## src/rtl/rs232_pkg.sv

```systemverilog
// rs232_pkg: shared types and elaboration helpers for the RS-232 transmitter.
//   parity_e     : frame parity mode (matches the integer PARITY parameter)
//   state_e      : transmitter FSM states
//   baud_divisor : rounded clock cycles per bit
package rs232_pkg;

  typedef enum logic [1:0] {
    PAR_NONE = 2'd0,
    PAR_ODD  = 2'd1,
    PAR_EVEN = 2'd2
  } parity_e;

  typedef enum logic [2:0] {
    ST_IDLE   = 3'd0,
    ST_START  = 3'd1,
    ST_DATA   = 3'd2,
    ST_PARITY = 3'd3,
    ST_STOP   = 3'd4
  } state_e;

  // Round to nearest so the bit period error stays within half a clock.
  function automatic int baud_divisor(input int clock_freq, input int baud_rate);
    return (clock_freq + baud_rate / 2) / baud_rate;
  endfunction

endpackage

```

## src/rtl/sync_fifo.sv

```systemverilog
// sync_fifo: single-clock FIFO with registered full/empty flags.
//   clock, reset : clock, synchronous active-high reset (empties the FIFO)
//   i_push/i_wdata : write request; ignored while full, even if popping
//   i_pop/o_rdata  : read request; o_rdata shows the head entry (fall-through)
//   o_full/o_empty : registered status flags
//   o_level        : occupancy, 0..DEPTH
module sync_fifo #(
  parameter int WIDTH = 8,
  parameter int DEPTH = 4
) (
  input  logic                     clock,
  input  logic                     reset,
  input  logic                     i_push,
  input  logic [WIDTH-1:0]         i_wdata,
  input  logic                     i_pop,
  output logic [WIDTH-1:0]         o_rdata,
  output logic                     o_full,
  output logic                     o_empty,
  output logic [$clog2(DEPTH):0]   o_level
);
  localparam int AW = $clog2(DEPTH);
  localparam int LW = AW + 1;

  logic [WIDTH-1:0] r_mem [DEPTH];
  logic [AW-1:0]    r_wp, r_rp;
  logic [LW-1:0]    r_level;
  logic             r_full, r_empty;
  logic             w_push_ok, w_pop_ok;
  logic [LW-1:0]    w_level_n;

  // Full blocks a push even when a pop frees a slot in the same cycle.
  assign w_push_ok = i_push & ~r_full;
  assign w_pop_ok  = i_pop & ~r_empty;

  always_comb begin
    w_level_n = r_level;
    case ({w_push_ok, w_pop_ok})
      2'b10:   w_level_n = r_level + LW'(1);
      2'b01:   w_level_n = r_level - LW'(1);
      default: w_level_n = r_level;
    endcase
  end

  always_ff @(posedge clock) begin
    if (reset) begin
      r_wp    <= '0;
      r_rp    <= '0;
      r_level <= '0;
      r_full  <= 1'b0;
      r_empty <= 1'b1;
    end else begin
      if (w_push_ok) r_wp <= r_wp + AW'(1);
      if (w_pop_ok)  r_rp <= r_rp + AW'(1);
      r_level <= w_level_n;
      r_full  <= (w_level_n == LW'(DEPTH));
      r_empty <= (w_level_n == '0);
    end
  end

  always_ff @(posedge clock) begin
    if (w_push_ok) r_mem[r_wp] <= i_wdata;
  end

  assign o_rdata = r_mem[r_rp];
  assign o_full  = r_full;
  assign o_empty = r_empty;
  assign o_level = r_level;

endmodule

```

## src/rtl/rs232_tx.sv

```systemverilog
// rs232_tx: FIFO-buffered RS-232 transmitter with CTS flow control.
//   clock, reset : clock, synchronous active-high reset
//   data/valid/ready : push interface into the input FIFO
//   txd   : serial line, idle high
//   cts_n : asynchronous active-low clear-to-send, checked between frames
//   busy  : high from the pop cycle through the last stop-bit cycle
//   level : FIFO occupancy
module rs232_tx
  import rs232_pkg::*;
#(
  parameter int CLOCK_FREQ = 133000000,
  parameter int BAUD_RATE  = 115200,
  parameter int DATA_BITS  = 8,
  parameter int PARITY     = 0,
  parameter int STOP_BITS  = 1,
  parameter int FIFO_DEPTH = 4
) (
  input  logic                          clock,
  input  logic                          reset,
  input  logic [DATA_BITS-1:0]          data,
  input  logic                          valid,
  output logic                          ready,
  output logic                          txd,
  input  logic                          cts_n,
  output logic                          busy,
  output logic [$clog2(FIFO_DEPTH):0]   level
);
  localparam int             DIVISOR  = baud_divisor(CLOCK_FREQ, BAUD_RATE);
  localparam int             CW       = $clog2(DIVISOR);
  localparam logic [CW-1:0]  BIT_LAST = CW'(DIVISOR - 1);
  localparam int             BW       = 4;
  localparam bit             HAS_PAR  = (PARITY != int'(PAR_NONE));
  localparam bit             ODD_PAR  = (PARITY == int'(PAR_ODD));

  logic                 r_cts_s1, r_cts_s2;
  logic                 w_cts_ok, w_full, w_empty, w_pop, w_tick;
  logic [DATA_BITS-1:0] w_rdata;

  state_e               r_state, w_state_n;
  logic [CW-1:0]        r_cnt, w_cnt_n;
  logic [DATA_BITS-1:0] r_shift, w_shift_n;
  logic                 r_par, w_par_n;
  logic [BW-1:0]        r_bit, w_bit_n;
  logic                 r_txd, w_txd_n;

  sync_fifo #(.WIDTH(DATA_BITS), .DEPTH(FIFO_DEPTH)) u_fifo (
    .clock   (clock),
    .reset   (reset),
    .i_push  (valid & ready),
    .i_wdata (data),
    .i_pop   (w_pop),
    .o_rdata (w_rdata),
    .o_full  (w_full),
    .o_empty (w_empty),
    .o_level (level)
  );

  assign ready    = ~w_full;
  assign w_cts_ok = ~r_cts_s2;
  assign w_pop    = (r_state == ST_IDLE) & ~w_empty & w_cts_ok;
  assign w_tick   = (r_cnt == '0);
  assign busy     = (r_state != ST_IDLE) | w_pop;
  assign txd      = r_txd;

  always_comb begin
    w_state_n = r_state;
    w_cnt_n   = r_cnt;
    w_shift_n = r_shift;
    w_par_n   = r_par;
    w_bit_n   = r_bit;
    // Bit timer free-runs inside a frame; every zero is a bit boundary.
    if (r_state != ST_IDLE) w_cnt_n = w_tick ? BIT_LAST : r_cnt - CW'(1);
    case (r_state)
      ST_IDLE: if (w_pop) begin
        w_state_n = ST_START;
        w_cnt_n   = BIT_LAST;
        w_shift_n = w_rdata;
        w_par_n   = ODD_PAR ? ~^w_rdata : ^w_rdata;
      end
      ST_START: if (w_tick) begin
        w_state_n = ST_DATA;
        w_bit_n   = '0;
      end
      ST_DATA: if (w_tick) begin
        w_shift_n = r_shift >> 1;
        if (r_bit == BW'(DATA_BITS - 1)) begin
          w_state_n = HAS_PAR ? ST_PARITY : ST_STOP;
          w_bit_n   = '0;
        end else begin
          w_bit_n = r_bit + BW'(1);
        end
      end
      ST_PARITY: if (w_tick) begin
        w_state_n = ST_STOP;
        w_bit_n   = '0;
      end
      ST_STOP: if (w_tick) begin
        if (r_bit == BW'(STOP_BITS - 1)) w_state_n = ST_IDLE;
        else                             w_bit_n   = r_bit + BW'(1);
      end
      default: w_state_n = ST_IDLE;
    endcase
  end

  // Line level follows the next state so txd is a clean flop output.
  always_comb begin
    case (w_state_n)
      ST_START:  w_txd_n = 1'b0;
      ST_DATA:   w_txd_n = w_shift_n[0];
      ST_PARITY: w_txd_n = w_par_n;
      default:   w_txd_n = 1'b1;
    endcase
  end

  always_ff @(posedge clock) begin
    if (reset) begin
      r_cts_s1 <= 1'b1;
      r_cts_s2 <= 1'b1;
      r_state  <= ST_IDLE;
      r_cnt    <= '0;
      r_shift  <= '0;
      r_par    <= 1'b0;
      r_bit    <= '0;
      r_txd    <= 1'b1;
    end else begin
      r_cts_s1 <= cts_n;
      r_cts_s2 <= r_cts_s1;
      r_state  <= w_state_n;
      r_cnt    <= w_cnt_n;
      r_shift  <= w_shift_n;
      r_par    <= w_par_n;
      r_bit    <= w_bit_n;
      r_txd    <= w_txd_n;
    end
  end

endmodule

```

## config.mk

```make
export PLATFORM = ihp-sg13g2
export DESIGN_NAME = rs232_tx
export DESIGN_NICKNAME = d
export VERILOG_FILES = /design/src/rtl/rs232_pkg.sv /design/src/rtl/sync_fifo.sv /design/src/rtl/rs232_tx.sv
export SDC_FILE = /design/constraint.sdc
export NUM_CORES = 1
export LEC_CHECK = 0
export BUFFER_PORTS_ARGS = -buffer_cell sg13g2_buf_2
export CORE_UTILIZATION = 60
export DETAILED_ROUTE_END_ITERATION = 6
export GPL_TIMING_DRIVEN = 0
export PLACE_DENSITY_LB_ADDON = 0.3
export SYNTH_ARGS = -nofsm -noshare
export SYNTH_HDL_FRONTEND = slang
export SYNTH_SLANG_ARGS = --single-unit
```

## constraint.sdc

```tcl
create_clock -name clock -period 1.8 [get_ports clock]
set_clock_uncertainty 0.2 [all_clocks]
set_input_delay 0 -clock clock [delete_from_list [all_inputs] [get_ports clock]]
set_output_delay 0 -clock clock [all_outputs]
set_load 0.05 [all_outputs]
```

Word-level counts from Yosys, hierarchy flattened --
Memory sizes are Yosys's and may differ from the RTL's. A register that Yosys moved wholly into a read port is not among the register bits. Index checks and enable logic that the tools add are counted.
Word-level totals: output and inout bits 6, ROM bits 0, input port bits 12, memories 1, logic and storage cells 86, bits in latches 0, RAM bits 32, flip-flop bits (word level) 39
Memories:
- u_fifo.r_mem | words 4, width 8, rd ports 1, clocked after memory_dff 1, wr ports 1, RTL line sync_fifo.sv:24 | logic [WIDTH-1:0] r_mem [DEPTH];
Cells by class: divide/modulo/power cells 0, multiplexer cells 29, magnitude comparators 0, equal/unequal tests 16, shift operators 0, add/sub/neg operators 6, bitwise operators 9, reduce and logical (&&, ||, !) cells 11, $mul 0
Operators with widths (count):
- $mux 11 | 4
- $mux 3 | 7
- $mux 4 | 5
- $mux 8 | 2
- $pmux 8 s2 | 1
- $pmux 3 s5 | 1
- $eq 3x2->1 const B | 4
- $pmux 4 s3 | 1
- $logic_not 11->1 | 1
- $sub 11x1->11 const B | 1
- $reduce_xor 8->1 | 1
- $eq 3x1->1 const B | 2
- $eq 3x3->1 const B | 2
- $logic_not 3->1 | 2
- $ne 2x2->1 const B | 3
- $pmux 3 s2 | 1
- $reduce_bool 3->1 | 2
- $and 1x1->1 | 5
- $reduce_and 5->1 | 1
- $add 2x1->2 const B | 2
- $add 4x1->4 const B | 1
- $eq 4x3->1 const B | 1
- $logic_not 4->1 | 1
- $mux 1 | 4
- 12 further kinds | 16

Depth between registers and ports, before layout --
Gate-level depths: netlist of run 1.
depth in word-level cells 7, gate-level depth with buffers 7, mapped depth without buffers 6

Hierarchy --
From an unflattened synthesis of run 1, not the netlist that was laid out.
Second synthesis, totals: cells, all modules 313, area total of the unflattened synthesis 6466.1 µm²
By module, submodules not included:
- sync_fifo | cells each 135, instances 1, sequential area each 2106.5 µm², area each 3512.5 µm²
- rs232_tx | cells each 178, instances 1, sequential area each 1469.7 µm², area each 2953.6 µm²

Worst setup path after synthesis of run 1 --
OpenSTA, ideal clock, no wires.
kind flip-flop to flip-flop, start point reg r_state[1], end point reg u_fifo.r_full (netlist: u_fifo.o_full), path buffers 0, arrival 1.019 ns, period minus slack after synthesis 1.343 ns, slack 0.457 ns, data required time 1.475 ns, library setup time 0.125 ns, stages on the path, launching flop included 7, cell sequence dfrbpq_1 -> nor3_2 -> nand2_2 -> and3_1 -> a21oi_2 -> xor2_1 -> nor3_2
Between the ends: word-level cells in the longest chain between the ends 7, elaborated cells between the ends (all ways) 8, classes of those cells 3 x eq/ne; 1 x mux; 3 x bitwise; 1 x reduce/logical
RTL lines:
- start: declaration | RTL line rs232_tx.sv:39 | state_e r_state, w_state_n;
- start signal: assignment | RTL line rs232_tx.sv:128 | r_state <= w_state_n;
- $logic_not 3->1 (*) | RTL line rs232_tx.sv:60 | assign w_pop = (r_state == ST_IDLE) & ~w_empty & w_cts_ok;
- $and 1x1->1 (*) (2 in series) | RTL line rs232_tx.sv:60
- $and 1x1->1 (*) | RTL line sync_fifo.sv:33 | assign w_pop_ok = i_pop & ~r_empty;
- $eq 2x1->1 or $eq 2x2->1 (tied branches) | RTL line sync_fifo.sv:37 | case ({w_push_ok, w_pop_ok})
- $pmux 3 s2 (*) | RTL line sync_fifo.sv:37
- $eq 3x3->1 (*) | RTL line sync_fifo.sv:55 | r_full <= (w_level_n == LW'(DEPTH));
- end signal: assignment | RTL line sync_fifo.sv:55
- end: declaration | RTL line sync_fifo.sv:27 | logic r_full, r_empty;
Every way passes the cells marked *; elsewhere a longest branch is shown, timed or not. A chain may end at the register's enable or synchronous reset.

Worst setup path in the final report of run 1 --
start point reg u_fifo.r_full (netlist: u_fifo.o_full), end point mem u_fifo.r_mem[0][2]
Between the ends: word-level cells in the longest chain between the ends 5
RTL lines:
- $not 1->1 (*) | RTL line sync_fifo.sv:32, rs232_tx.sv:58
- $and 1x1->1 | RTL line rs232_tx.sv:49 | .i_push (valid & ready),
- $and 1x1->1 (*) | RTL line sync_fifo.sv:32 | assign w_push_ok = i_push & ~r_full;
- $mux 1 (*) | RTL line sync_fifo.sv:61 | if (w_push_ok) r_mem[r_wp] <= i_wdata;
- $mux 1 (not written as such) (*) | RTL line sync_fifo.sv:61
- end: declaration | RTL line sync_fifo.sv:24
Marks and branches as above.

==> metrics.yaml, run 1 <==
run_status:
  status: "complete, but fails checks"
  violations: "max-fanout violations"
detailed_routing:
  vias: 2447
  wl_per_cell_um: 22.12
  finalWirelength_um: 9710
  drc: 0
  drt_pre_antenna_iters: 4
  first_iter_violations: 159
  ant_nets: 0
  viasPerCell: 5.574
layout:
  drive_gt1_share_pct: 12.30
  fin_nets: 446
  antenna-diode-count: 0
  area_delta_synth_final_pct: 21.87
  final_cell_count_no_fill: 439
  fill_cells: 396
  fin_util_pct: 76.92
yosys:
  synth-main-ff-cell: "dfrbpq_1"
  synth_top_area_share_pct: 56.12
  postSynthAreaPerCell_um2: 20.96
  yosysWarningCount: 1
  synth_top_area_cell: "dfrbpq_1"
  synth_cell_type_count: 33
  postSynthCellCount: 304
  ys_ff_latch: 73
  ys_seq_area_share_pct: 56.12
  netlist_top_cells_area: "dfrbpq_1, mux2_1, mux4_1"
  synth.cell_area_um2: 6372
power:
  p_per_area_nw_per_um2: 561.3
  power_leakage_nw: 198.5
  fin_total_pwr_mw: 4.359
  ir_drop_mv: 3.661
timing:
  finalSetupViolCount: 0
  rsz0062_at_grt: "false"
  tns_ns: 0
  drv_slew: 0
  finalHoldViolations: 0
  fmax_mhz: 605.8
  finalCritPeriodShare_pct: 91.71
  worstMarginPinSlew_ns: 0.4288
  slew-limit-headroom_pct: 82.90
  drv_fanout: 1
  fin_crit_ns: 1.651
cts:
  cts-htree-levels: 4
  cts.repair.resized: 0
  cts_tree: "done"
  root_buffer: "buf_4"
  cts_setup_buffers: 0
  cts_buffers: 17
  clkSlewWorstSetupHoldPaths_ns: 0.03
  cts.sinks: 73
  clockBufferDepth: 2
  clk_latency_ns: 0.33
grt:
  grt_max_degree: 17
  grt_overflow: 0
  grt_pass1_wl_um: 16320
  grt_pass1_vias: 2559
  antenna_found_initial: 0
  grtUsageTotal_pct: 7.545
setup_path:
  crit_type: "register to register"
  crit_path_start: "u_fifo.o_full"
  path_max_fanout: 8
  reg2regPathDepth: 5
  r2r_setup_slack_ns: 0.15
  reg2reg_to: "u_fifo.r_mem[0][2]"
  worst_setup_path_end_kind: "register"
  reg2reg_from: "u_fifo.o_full"
  worstSetupEndpoint: "u_fifo.r_mem[0][2]"
  worst_setup_path_start_kind: "register"
  worstPathRequired_ns: 1.81
  cp.arrival_ns: 1.66
floorplanning:
  boundaryPins: 18
  start_util_pct: 63.12
  core_um2: 10100
  die-height_um: 138.1
  taps: 0
  die-area_um2: 19060
  rows: 26
  die_x_um: 138.1
placed_design:
  port-buffer-count: 17
  gp_congestion: 0.4686
  dpl.cell_count: 401
  dp_hpwl_um: 6946
flow_run:
  maxCapViolCount: 0
min_path:
  hold_class: "primary input to register"
## synth_stat cells, types with 7 or more instances
cell type and count:
nor2_1 23, a22oi_1 7, a21oi_1 21, o21ai_1 15, nor3_1 8, dfrbpq_1 73
xnor2_1 15, mux2_1 33, nand2_1 18, mux4_1 8, and2_1 7, nand3_1 7
## cell type report
| class | instances | area, um2 | share of cell area (%) |
|---|---|---|---|
| tie | 73 | 529.8 | 6.822 |
| multi-input combinational | 213 | 2656 | 34.21 |
| timing repair buffer | 39 | 440.9 | 5.678 |
| buffer | 11 | 99.79 | 1.285 |
| clock inverter | 7 | 38.10 | 0.4907 |
| sequential | 73 | 3576 | 46.05 |
| clock buffer | 17 | 391.9 | 5.047 |
| inverter | 6 | 32.66 | 0.4206 |
## stage by stage
step,setup WS (ns),area (um2),hold WS [ns]
after floorplan,0.4568,6895,-0.09483
after global placement,0.2757,7049,-0.02635
after detailed placement,0.1927,7107,-0.02861
after CTS,0.1350,7766,0.03282
after global routing,0.03266,7766,0.04284
final,0.1492,7766,0.04758
## logic make-up (layout without fill, tap and decap cells)
group / Yosys count / count (layout) / share of synthesized area [%]
mux: 41 / 41 / 14.18
buf+inv: 17 / 80 / 2.079
xor+xnor: 21 / 21 / 4.784
flops: 73 / 73 / 56.12
other cells: 1 / 73 / 0.1139
compound gates: 47 / 47 / 7.143
simple gates: 104 / 104 / 15.58
## sequential cells by signal (all words and copies together) (netlist names), named ones only
name	count
u_fifo.r_mem	32
r_cnt	11
r_shift	8
r_bit	4
r_state	3
u_fifo.o_level	3
u_fifo.r_rp	2
u_fifo.r_wp	2
r_cts_s1	1
r_cts_s2	1
r_par	1
txd	1
u_fifo.o_empty	1
u_fifo.o_full	1
## worst max-delay path: stages (launching register included)
cell and delay [ns]:
dfrbpq_1 0.19, inv_1 0.05, nand2_1 0.11, nor3_2 0.36, mux2_1 0.25, dlygate4sd3_1 0.38
## how the worst min path moves through the flow
stage | cells after the start | start | endpoint
detailed placement | 2 | cts_n | r_cts_s1
CTS | 3 | data[4] | u_fifo.r_mem[1][4]
global placement | 2 | cts_n | r_cts_s1
floorplan | 1 | cts_n | r_cts_s1
global route | 3 | data[1] | u_fifo.r_mem[2][1]
finish | 4 | reset | r_cnt[9]
## layout by cell type, fill, tap and decap left out, types with 13 or more instances in the layout
| master | synthesis | layout |
|---|---|---|
| dfrbpq_1 | 73 | 73 |
| tiehi | 1 | 73 |
| mux2_1 | 33 | 33 |
| nor2_1 | 23 | 23 |
| a21oi_1 | 21 | 21 |
| buf_2 | 3 | 20 |
| nand2_1 | 18 | 18 |
| buf_8 | 0 | 16 |
| o21ai_1 | 15 | 15 |
| xnor2_1 | 15 | 15 |
| buf_1 | 6 | 14 |
| dlygate4sd3_1 | 0 | 14 |
| inv_1 | 6 | 13 |
## what timing repair did
action                                 in CTS  in global routing
endpoints found under the hold margin      52                  0
setup endpoints to repair                   0                  0
hold buffers                               14                  0
## power by group
part,switching (mW),internal [mW]
clock network,0.428,0.680
registers,0.115,2.58
logic,0.249,0.309
total,0.792,3.57
## layer usage
layer	up-vias	global-route usage [%]	wire, um	share of wire (%)
Metal5	-	0	6	0.062
Metal4	2	0	190	2.0
Metal1	1333	-	-	-
Metal2	1069	21.43	5841	60
Metal3	43	10.22	3671	38
Power figures use the tool's default switching activity.
==> run 2: changes to the inputs <==
- CTS_BUF_LIST: default -> sg13g2_buf_16
==> metrics.yaml, run 2 (synthesized netlist as in run 1, its figures left out) <==
setup_path:
  worstPathRequired_ns: 1.67  # was 1.81 ns
  worst_setup_path_end_kind: "register"  # unchanged
  reg2reg_to: "u_fifo.o_full"  # was u_fifo.r_mem[0][2]
  crit_chain: "nor3_2, buf_1, nand2_2, buf_1, and3_1, a21oi_2, xor2_1, nor3_2"  # was inv_1, nand2_1, nor3_2, mux2_1, dlygate4sd3_1
  critical-path-top-delay-family: "simple AND/OR/NAND/NOR gates"  # unchanged
  r2r_setup_slack_ns: 0.15  # about the same
  cp_slowest_stage_delay_ns: 0.23  # was 0.38 ns
  crit_type: "register to register"  # unchanged
  path_max_fanout: 8  # unchanged
  slowest_stage: "dfrbpq_1"  # was dlygate4sd3_1
  reg2reg_from: "r_state[1]"  # was u_fifo.o_full
  worst_setup_path_start_kind: "register"  # unchanged
  path_buf_inv: 2  # unchanged
  cp.arrival_ns: 1.52  # was 1.66 ns
  reg2regPathDepth: 8  # was 5
grt:
  antenna_found_initial: 0  # unchanged
  grt_pass1_wl_um: 16840  # was 16320 um
  grt_overflow: 0  # unchanged
  grt_pass1_vias: 2527  # was 2559
  grtUsageTotal_pct: 7.943  # was 7.545%
  grt_max_degree: 17  # unchanged
cts:
  clk_latency_ns: 0.21  # was 0.33 ns
  cts_buffers: 17  # unchanged
  cts-htree-levels: 4  # unchanged
  cts_tree: "done"  # unchanged
  clkSlewWorstSetupHoldPaths_ns: 0.02  # was 0.03 ns
  cts.repair.resized: 0  # unchanged
  cts.sinks: 73  # unchanged
  root_buffer: "buf_16"  # was buf_4
  clockBufferDepth: 2  # unchanged
detailed_routing:
  ant_nets: 0  # unchanged
  top_layer: "Metal5"  # unchanged
  drt_pre_antenna_iters: 4  # unchanged
  vias: 2503  # was 2447
  first_iter_violations: 161  # was 159
  wl_per_cell_um: 23.42  # was 22.12 um
  viasPerCell: 5.741  # was 5.574
  wl_metal3_um: 3767  # was 3671 um
  drt-metal2-wl_um: 6052  # was 5841 um
  wl_metal4_um: 387  # was 190 um
  drc: 0  # unchanged
  finalWirelength_um: 10210  # was 9710 um
layout:
  multiInputGateArea_um2: 2656  # unchanged
  area_delta_synth_final_pct: 27.05  # was 21.87%
  fill_cells: 361  # was 396
  fin_nets: 443  # was 446
  drive_gt1_share_pct: 12.39  # was 12.30%
  largestRegisters: "u_fifo.r_mem: 32 flops, r_cnt: 11 flops, r_shift: 8 flops"  # unchanged
  seq_area_um2: 3576  # unchanged
  max_flop_register: "u_fifo.r_mem"  # unchanged
  mostFrequentLayoutCells: "dfrbpq_1, tiehi, mux2_1"  # unchanged
  largest_register_ffs: 32  # unchanged
  antenna-diode-count: 0  # unchanged
  final_cell_count_no_fill: 436  # was 439
timing:
  setup_ws_ns: 0.1543  # was 0.1492 ns
  rsz0062_at_grt: "false"  # unchanged
  drv_slew: 0  # unchanged
  finalSetupViolCount: 0  # unchanged
  drv_fanout: 1  # unchanged
  finalHoldViolations: 0  # unchanged
  fin_crit_ns: 1.646  # was 1.651 ns
  fmax_mhz: 607.7  # was 605.8 MHz
  worstMarginPinSlew_ns: 0.4252  # was 0.4288 ns
  tns_ns: 0  # unchanged
  finalCritPeriodShare_pct: 91.43  # was 91.71%
  slew-limit-headroom_pct: 83.04  # was 82.90%
min_path:
  hold-path-endpoint: "r_cts_s2"  # was r_cnt[9]
  whs_path_depth: 1  # was 4
  min_from: "r_cts_s1"  # was reset
  hold_class: "register to register"  # was primary input to register
floorplanning:
  core_um2: 10100  # unchanged
  die-height_um: 138.1  # unchanged
  rows: 26  # unchanged
  start_util_pct: 63.12  # unchanged
  boundaryPins: 18  # unchanged
  die-area_um2: 19060  # unchanged
  die_x_um: 138.1  # unchanged
  taps: 0  # unchanged
placed_design:
  port-buffer-count: 17  # unchanged
  dp_hpwl_um: 6946  # unchanged
  gp_congestion: 0.4686  # unchanged
  dpl.cell_count: 401  # unchanged
  place_ws_ns: 0.1927  # unchanged
power:
  power_leakage_nw: 189.7  # was 198.5 nW
  ir_drop_mv: 5.121  # was 3.661 mV
  fin_total_pwr_mw: 5.182  # was 4.359 mW
  p_per_area_nw_per_um2: 640.1  # was 561.3 nW/um2
run_status:
  violations: "max-fanout violations"  # unchanged
  status: "complete, but fails checks"  # unchanged
flow_run:
  maxCapViolCount: 0  # unchanged
==> run 2: area by class of cell <==
class,count,share of cell area (%)
inverter,6,0.4034
multi-input combinational,213,32.81
clock buffer,17,9.525
sequential,73,44.17
clock inverter,7,0.4706
buffer,11,1.233
timing repair buffer,36,4.841
tie,73,6.544
==> run 2: routing by layer <==
layer   GRT usage (%)  vias to the layer above
Metal1              -                     1327
Metal2          23.02                     1106
Metal3          10.26                       68
Metal4         0.2192                        2
Metal5              0                        -
==> run 2: metrics by stage <==
step	cell area, um2	hold slack (ns)	util (%)
final	8096	0.08444	80.19
after global routing	8096	0.09296	80.19
after CTS	8096	0.08615	80.19
after detailed placement	7107	-0.02861	70.40
after global placement	7049	-0.02635	69.82
after floorplan	6895	-0.09483	-
==> run 2: how the worst max path moves through the flow <==
stage / from / end / slack, ns / cells past startpoint
6_report: r_state[1] / u_fifo.o_full / 0.15 / 8
5_1_grt: r_state[1] / u_fifo.o_full / 0.009 / 8
4_1_cts: r_cnt[6] / txd / 0.16 / 6
3_5_place_dp: r_state[1] / r_shift[3] / 0.19 / 8
3_3_place_gp: r_cnt[6] / r_shift[4] / 0.28 / 6
2_1_floorplan: r_state[1] / u_fifo.o_full / 0.46 / 6
==> run 2: power by group <==
group          internal (mW)  switching, mW
Clock                   1.37          0.549
Combinational          0.301          0.254
Sequential              2.58          0.122
Total                   4.26          0.925
==> run 2: what timing repair did <==
item | CTS | global route
endpoints found under the hold margin | 45 | 0
setup buffers | 0 | 0
hold buffers | 11 | 0
==> run 2: worst register-to-register path, stage delays in order (launching register included) <==
cell	delay [ns]
dfrbpq_1	0.23
nor3_2	0.15
buf_1	0.19
nand2_2	0.10
buf_1	0.16
and3_1	0.15
a21oi_2	0.08
xor2_1	0.12
nor3_2	0.13
==> run 3: changes to the inputs <==
- REMOVE_ABC_BUFFERS: default -> 1
==> metrics.yaml, run 3 (synthesized netlist as in run 1, its figures left out) <==
run_status:
  status: "complete, but fails checks"  # unchanged
  violations: "max-fanout violations"  # unchanged
grt:
  grt_max_degree: 17  # unchanged
  grtUsageTotal_pct: 7.393  # was 7.943%
  grt_overflow: 0  # unchanged
  antenna_found_initial: 0  # unchanged
  grt_pass1_wl_um: 15850  # was 16840 um
  grt_pass1_vias: 2507  # was 2527
power:
  p_sw_mw: 0.8933  # was 0.9255 mW
  ir_drop_mv: 3.422  # was 5.121 mV
  p_clk_share_pct: 37.1  # about the same
  swShare_pct: 17.39  # was 17.86%
  power_leakage_nw: 195.4  # was 189.7 nW
  pwr-share-seq_pct: 52.6  # was 52.2%
  fin_total_pwr_mw: 5.136  # was 5.182 mW
  p_comb_share_pct: 10.3  # was 10.7%
  p_per_area_nw_per_um2: 640.4  # was 640.1 nW/um2
  p_int_mw: 4.243  # was 4.256 mW
layout:
  area_delta_synth_final_pct: 25.85  # was 27.05%
  max_flop_register: "u_fifo.r_mem"  # unchanged
  final_cell_count_no_fill: 427  # was 436
  largestRegisters: "u_fifo.r_mem: 32 flops, r_cnt: 11 flops, r_shift: 8 flops"  # unchanged
  antenna-diode-count: 0  # unchanged
  drive_gt1_share_pct: 11.94  # was 12.39%
  fin_nets: 434  # was 443
  mostFrequentLayoutCells: "dfrbpq_1, tiehi, mux2_1"  # unchanged
  largest_register_ffs: 32  # unchanged
detailed_routing:
  finalWirelength_um: 9725  # was 10210 um
  drt_pre_antenna_iters: 4  # unchanged
  ant_nets: 0  # unchanged
  first_iter_violations: 113  # was 161
  vias: 2402  # was 2503
  drc: 0  # unchanged
  wl_per_cell_um: 22.78  # was 23.42 um
  viasPerCell: 5.625  # was 5.741
timing:
  slew-limit-headroom_pct: 81.77  # was 83.04%
  finalHoldViolations: 0  # unchanged
  worstMarginPinSlew_ns: 0.4572  # was 0.4252 ns
  finalCritPeriodShare_pct: 92.79  # was 91.43%
  fmax_mhz: 598.7  # was 607.7 MHz
  drv_fanout: 1  # unchanged
  rsz0062_at_grt: "false"  # unchanged
  tns_ns: 0  # unchanged
  fin_crit_ns: 1.670  # was 1.646 ns
  finalSetupViolCount: 0  # unchanged
  drv_slew: 0  # unchanged
setup_path:
  slowest_stage: "dfrbpq_1"  # unchanged
  cp_slowest_stage_delay_ns: 0.20  # was 0.23 ns
  crit_type: "register to register"  # unchanged
  path_max_fanout: 8  # unchanged
  r2r_setup_slack_ns: 0.13  # was 0.15 ns
  cp.arrival_ns: 1.55  # was 1.52 ns
  reg2reg_from: "r_state[2]"  # was r_state[1]
  worst_setup_path_end_kind: "register"  # unchanged
  crit_chain: "buf_2, nor3_2, buf_1, nand2_2, buf_1, nor4_2, a21oi_2, xor2_1, nor3_2"  # was nor3_2, buf_1, nand2_2, buf_1, and3_1, a21oi_2, xor2_1, nor3_2
  worst_setup_path_start_kind: "register"  # unchanged
  reg2reg_to: "u_fifo.o_full"  # unchanged
  reg2regPathDepth: 9  # was 8
  worstPathRequired_ns: 1.68  # was 1.67 ns
cts:
  cts_buffers: 17  # unchanged
  cts_tree: "done"  # unchanged
  clkSlewWorstSetupHoldPaths_ns: 0.02  # about the same
  clk_latency_ns: 0.21  # about the same
  clockBufferDepth: 2  # unchanged
  root_buffer: "buf_16"  # unchanged
  cts.sinks: 73  # unchanged
  cts-htree-levels: 4  # unchanged
floorplanning:
  core_um2: 10100  # unchanged
  die_x_um: 138.1  # unchanged
  rows: 26  # unchanged
  taps: 0  # unchanged
  start_util_pct: 63.12  # unchanged
  die-area_um2: 19060  # unchanged
  die-height_um: 138.1  # unchanged
  boundaryPins: 18  # unchanged
min_path:
  min_from: "r_cts_s1"  # unchanged
  whs_path_depth: 1  # unchanged
  hold-path-endpoint: "r_cts_s2"  # unchanged
  hold_class: "register to register"  # unchanged
placed_design:
  gp_congestion: 0.4547  # was 0.4686
  dp_hpwl_um: 6582  # was 6946 um
  dpl.cell_count: 393  # was 401
  port-buffer-count: 17  # unchanged
flow_run:
  maxCapViolCount: 0  # unchanged
[run 3: cell count changes in the layout (fill, tap and decap cells not counted)]
cell	previous run	this run
buf_2	20	18
buf_4	2	1
buf_1	14	8
[run 3: area by class of cell]
class	count	area [um2]
clock buffers	17	771.1
clock inverters	7	38.10
inverters	6	32.66
tie cells	73	529.8
flip-flops and latches	73	3576
repair buffers	38	415.5
multi-input cells	213	2656
fillers	362	2076
[run 3: worst max-delay path, delay by kind of cell (launching register included)]
| family | cells | cell delay, ns |
|---|---|---|
| flip-flops | 1 | 0.20 |
| AO/OA/AOI/OAI | 1 | 0.05 |
| buffers and inverters | 3 | 0.49 |
| AND/OR/NAND/NOR | 4 | 0.47 |
| XOR/XNOR | 1 | 0.12 |
[run 3: per-layer routing]
metal / vias up / share of wire [%] / routed length, um / global-route usage, %
Metal2: 1064 / 61 / 5894 / 20.29
Metal5: - / 0.062 / 6 / 0
Metal4: 2 / 1.4 / 132 / 0.1948
Metal3: 24 / 38 / 3691 / 10.40
Metal1: 1312 / - / - / -
[run 3: power groups by stage]
stage	registers [mW]	clock network (mW)	logic [mW]
6_report	2.70	1.91	0.528
5_1_grt	2.73	2.00	0.578
4_1_cts	2.70	1.93	0.522
3_5_place_dp	2.72	0	0.502
3_3_place_gp	2.71	0	0.474
2_1_floorplan	2.69	0	0.395
[run 3: how the worst max path moves through the flow]
stage,slack (ns),depth (start not counted),endpoint,from
after floorplan,0.40,5,r_par,register
after global placement,0.21,5,r_cnt[0],r_state[2]
after detailed placement,0.06,10,txd,r_state[2]
after CTS,0.04,10,txd,r_state[2]
after global routing,0.01,9,u_fifo.o_full,r_state[2]
final,0.13,9,u_fifo.o_full,r_state[2]
[run 3: through the flow]
| stage | worst slack (ns) | util, % | hold WS [ns] | instance area (um2) |
|---|---|---|---|---|
| after floorplan | 0.3988 | - | -0.1473 | 6795 |
| after global placement | 0.2108 | 68.84 | -0.02801 | 6949 |
| after detailed placement | 0.06499 | 69.63 | -0.02539 | 7029 |
| after CTS | 0.03594 | 79.44 | 0.08552 | 8020 |
| after global routing | 0.01156 | 79.44 | 0.08545 | 8020 |
| final | 0.1298 | 79.44 | 0.08330 | 8020 |
[run 3: timing repair]
action,in CTS,in global routing
gates resized for setup,1,2
endpoints found under the setup margin,1,10
setup buffers,0,0
hold buffers,11,0
hold endpoints to repair,54,0
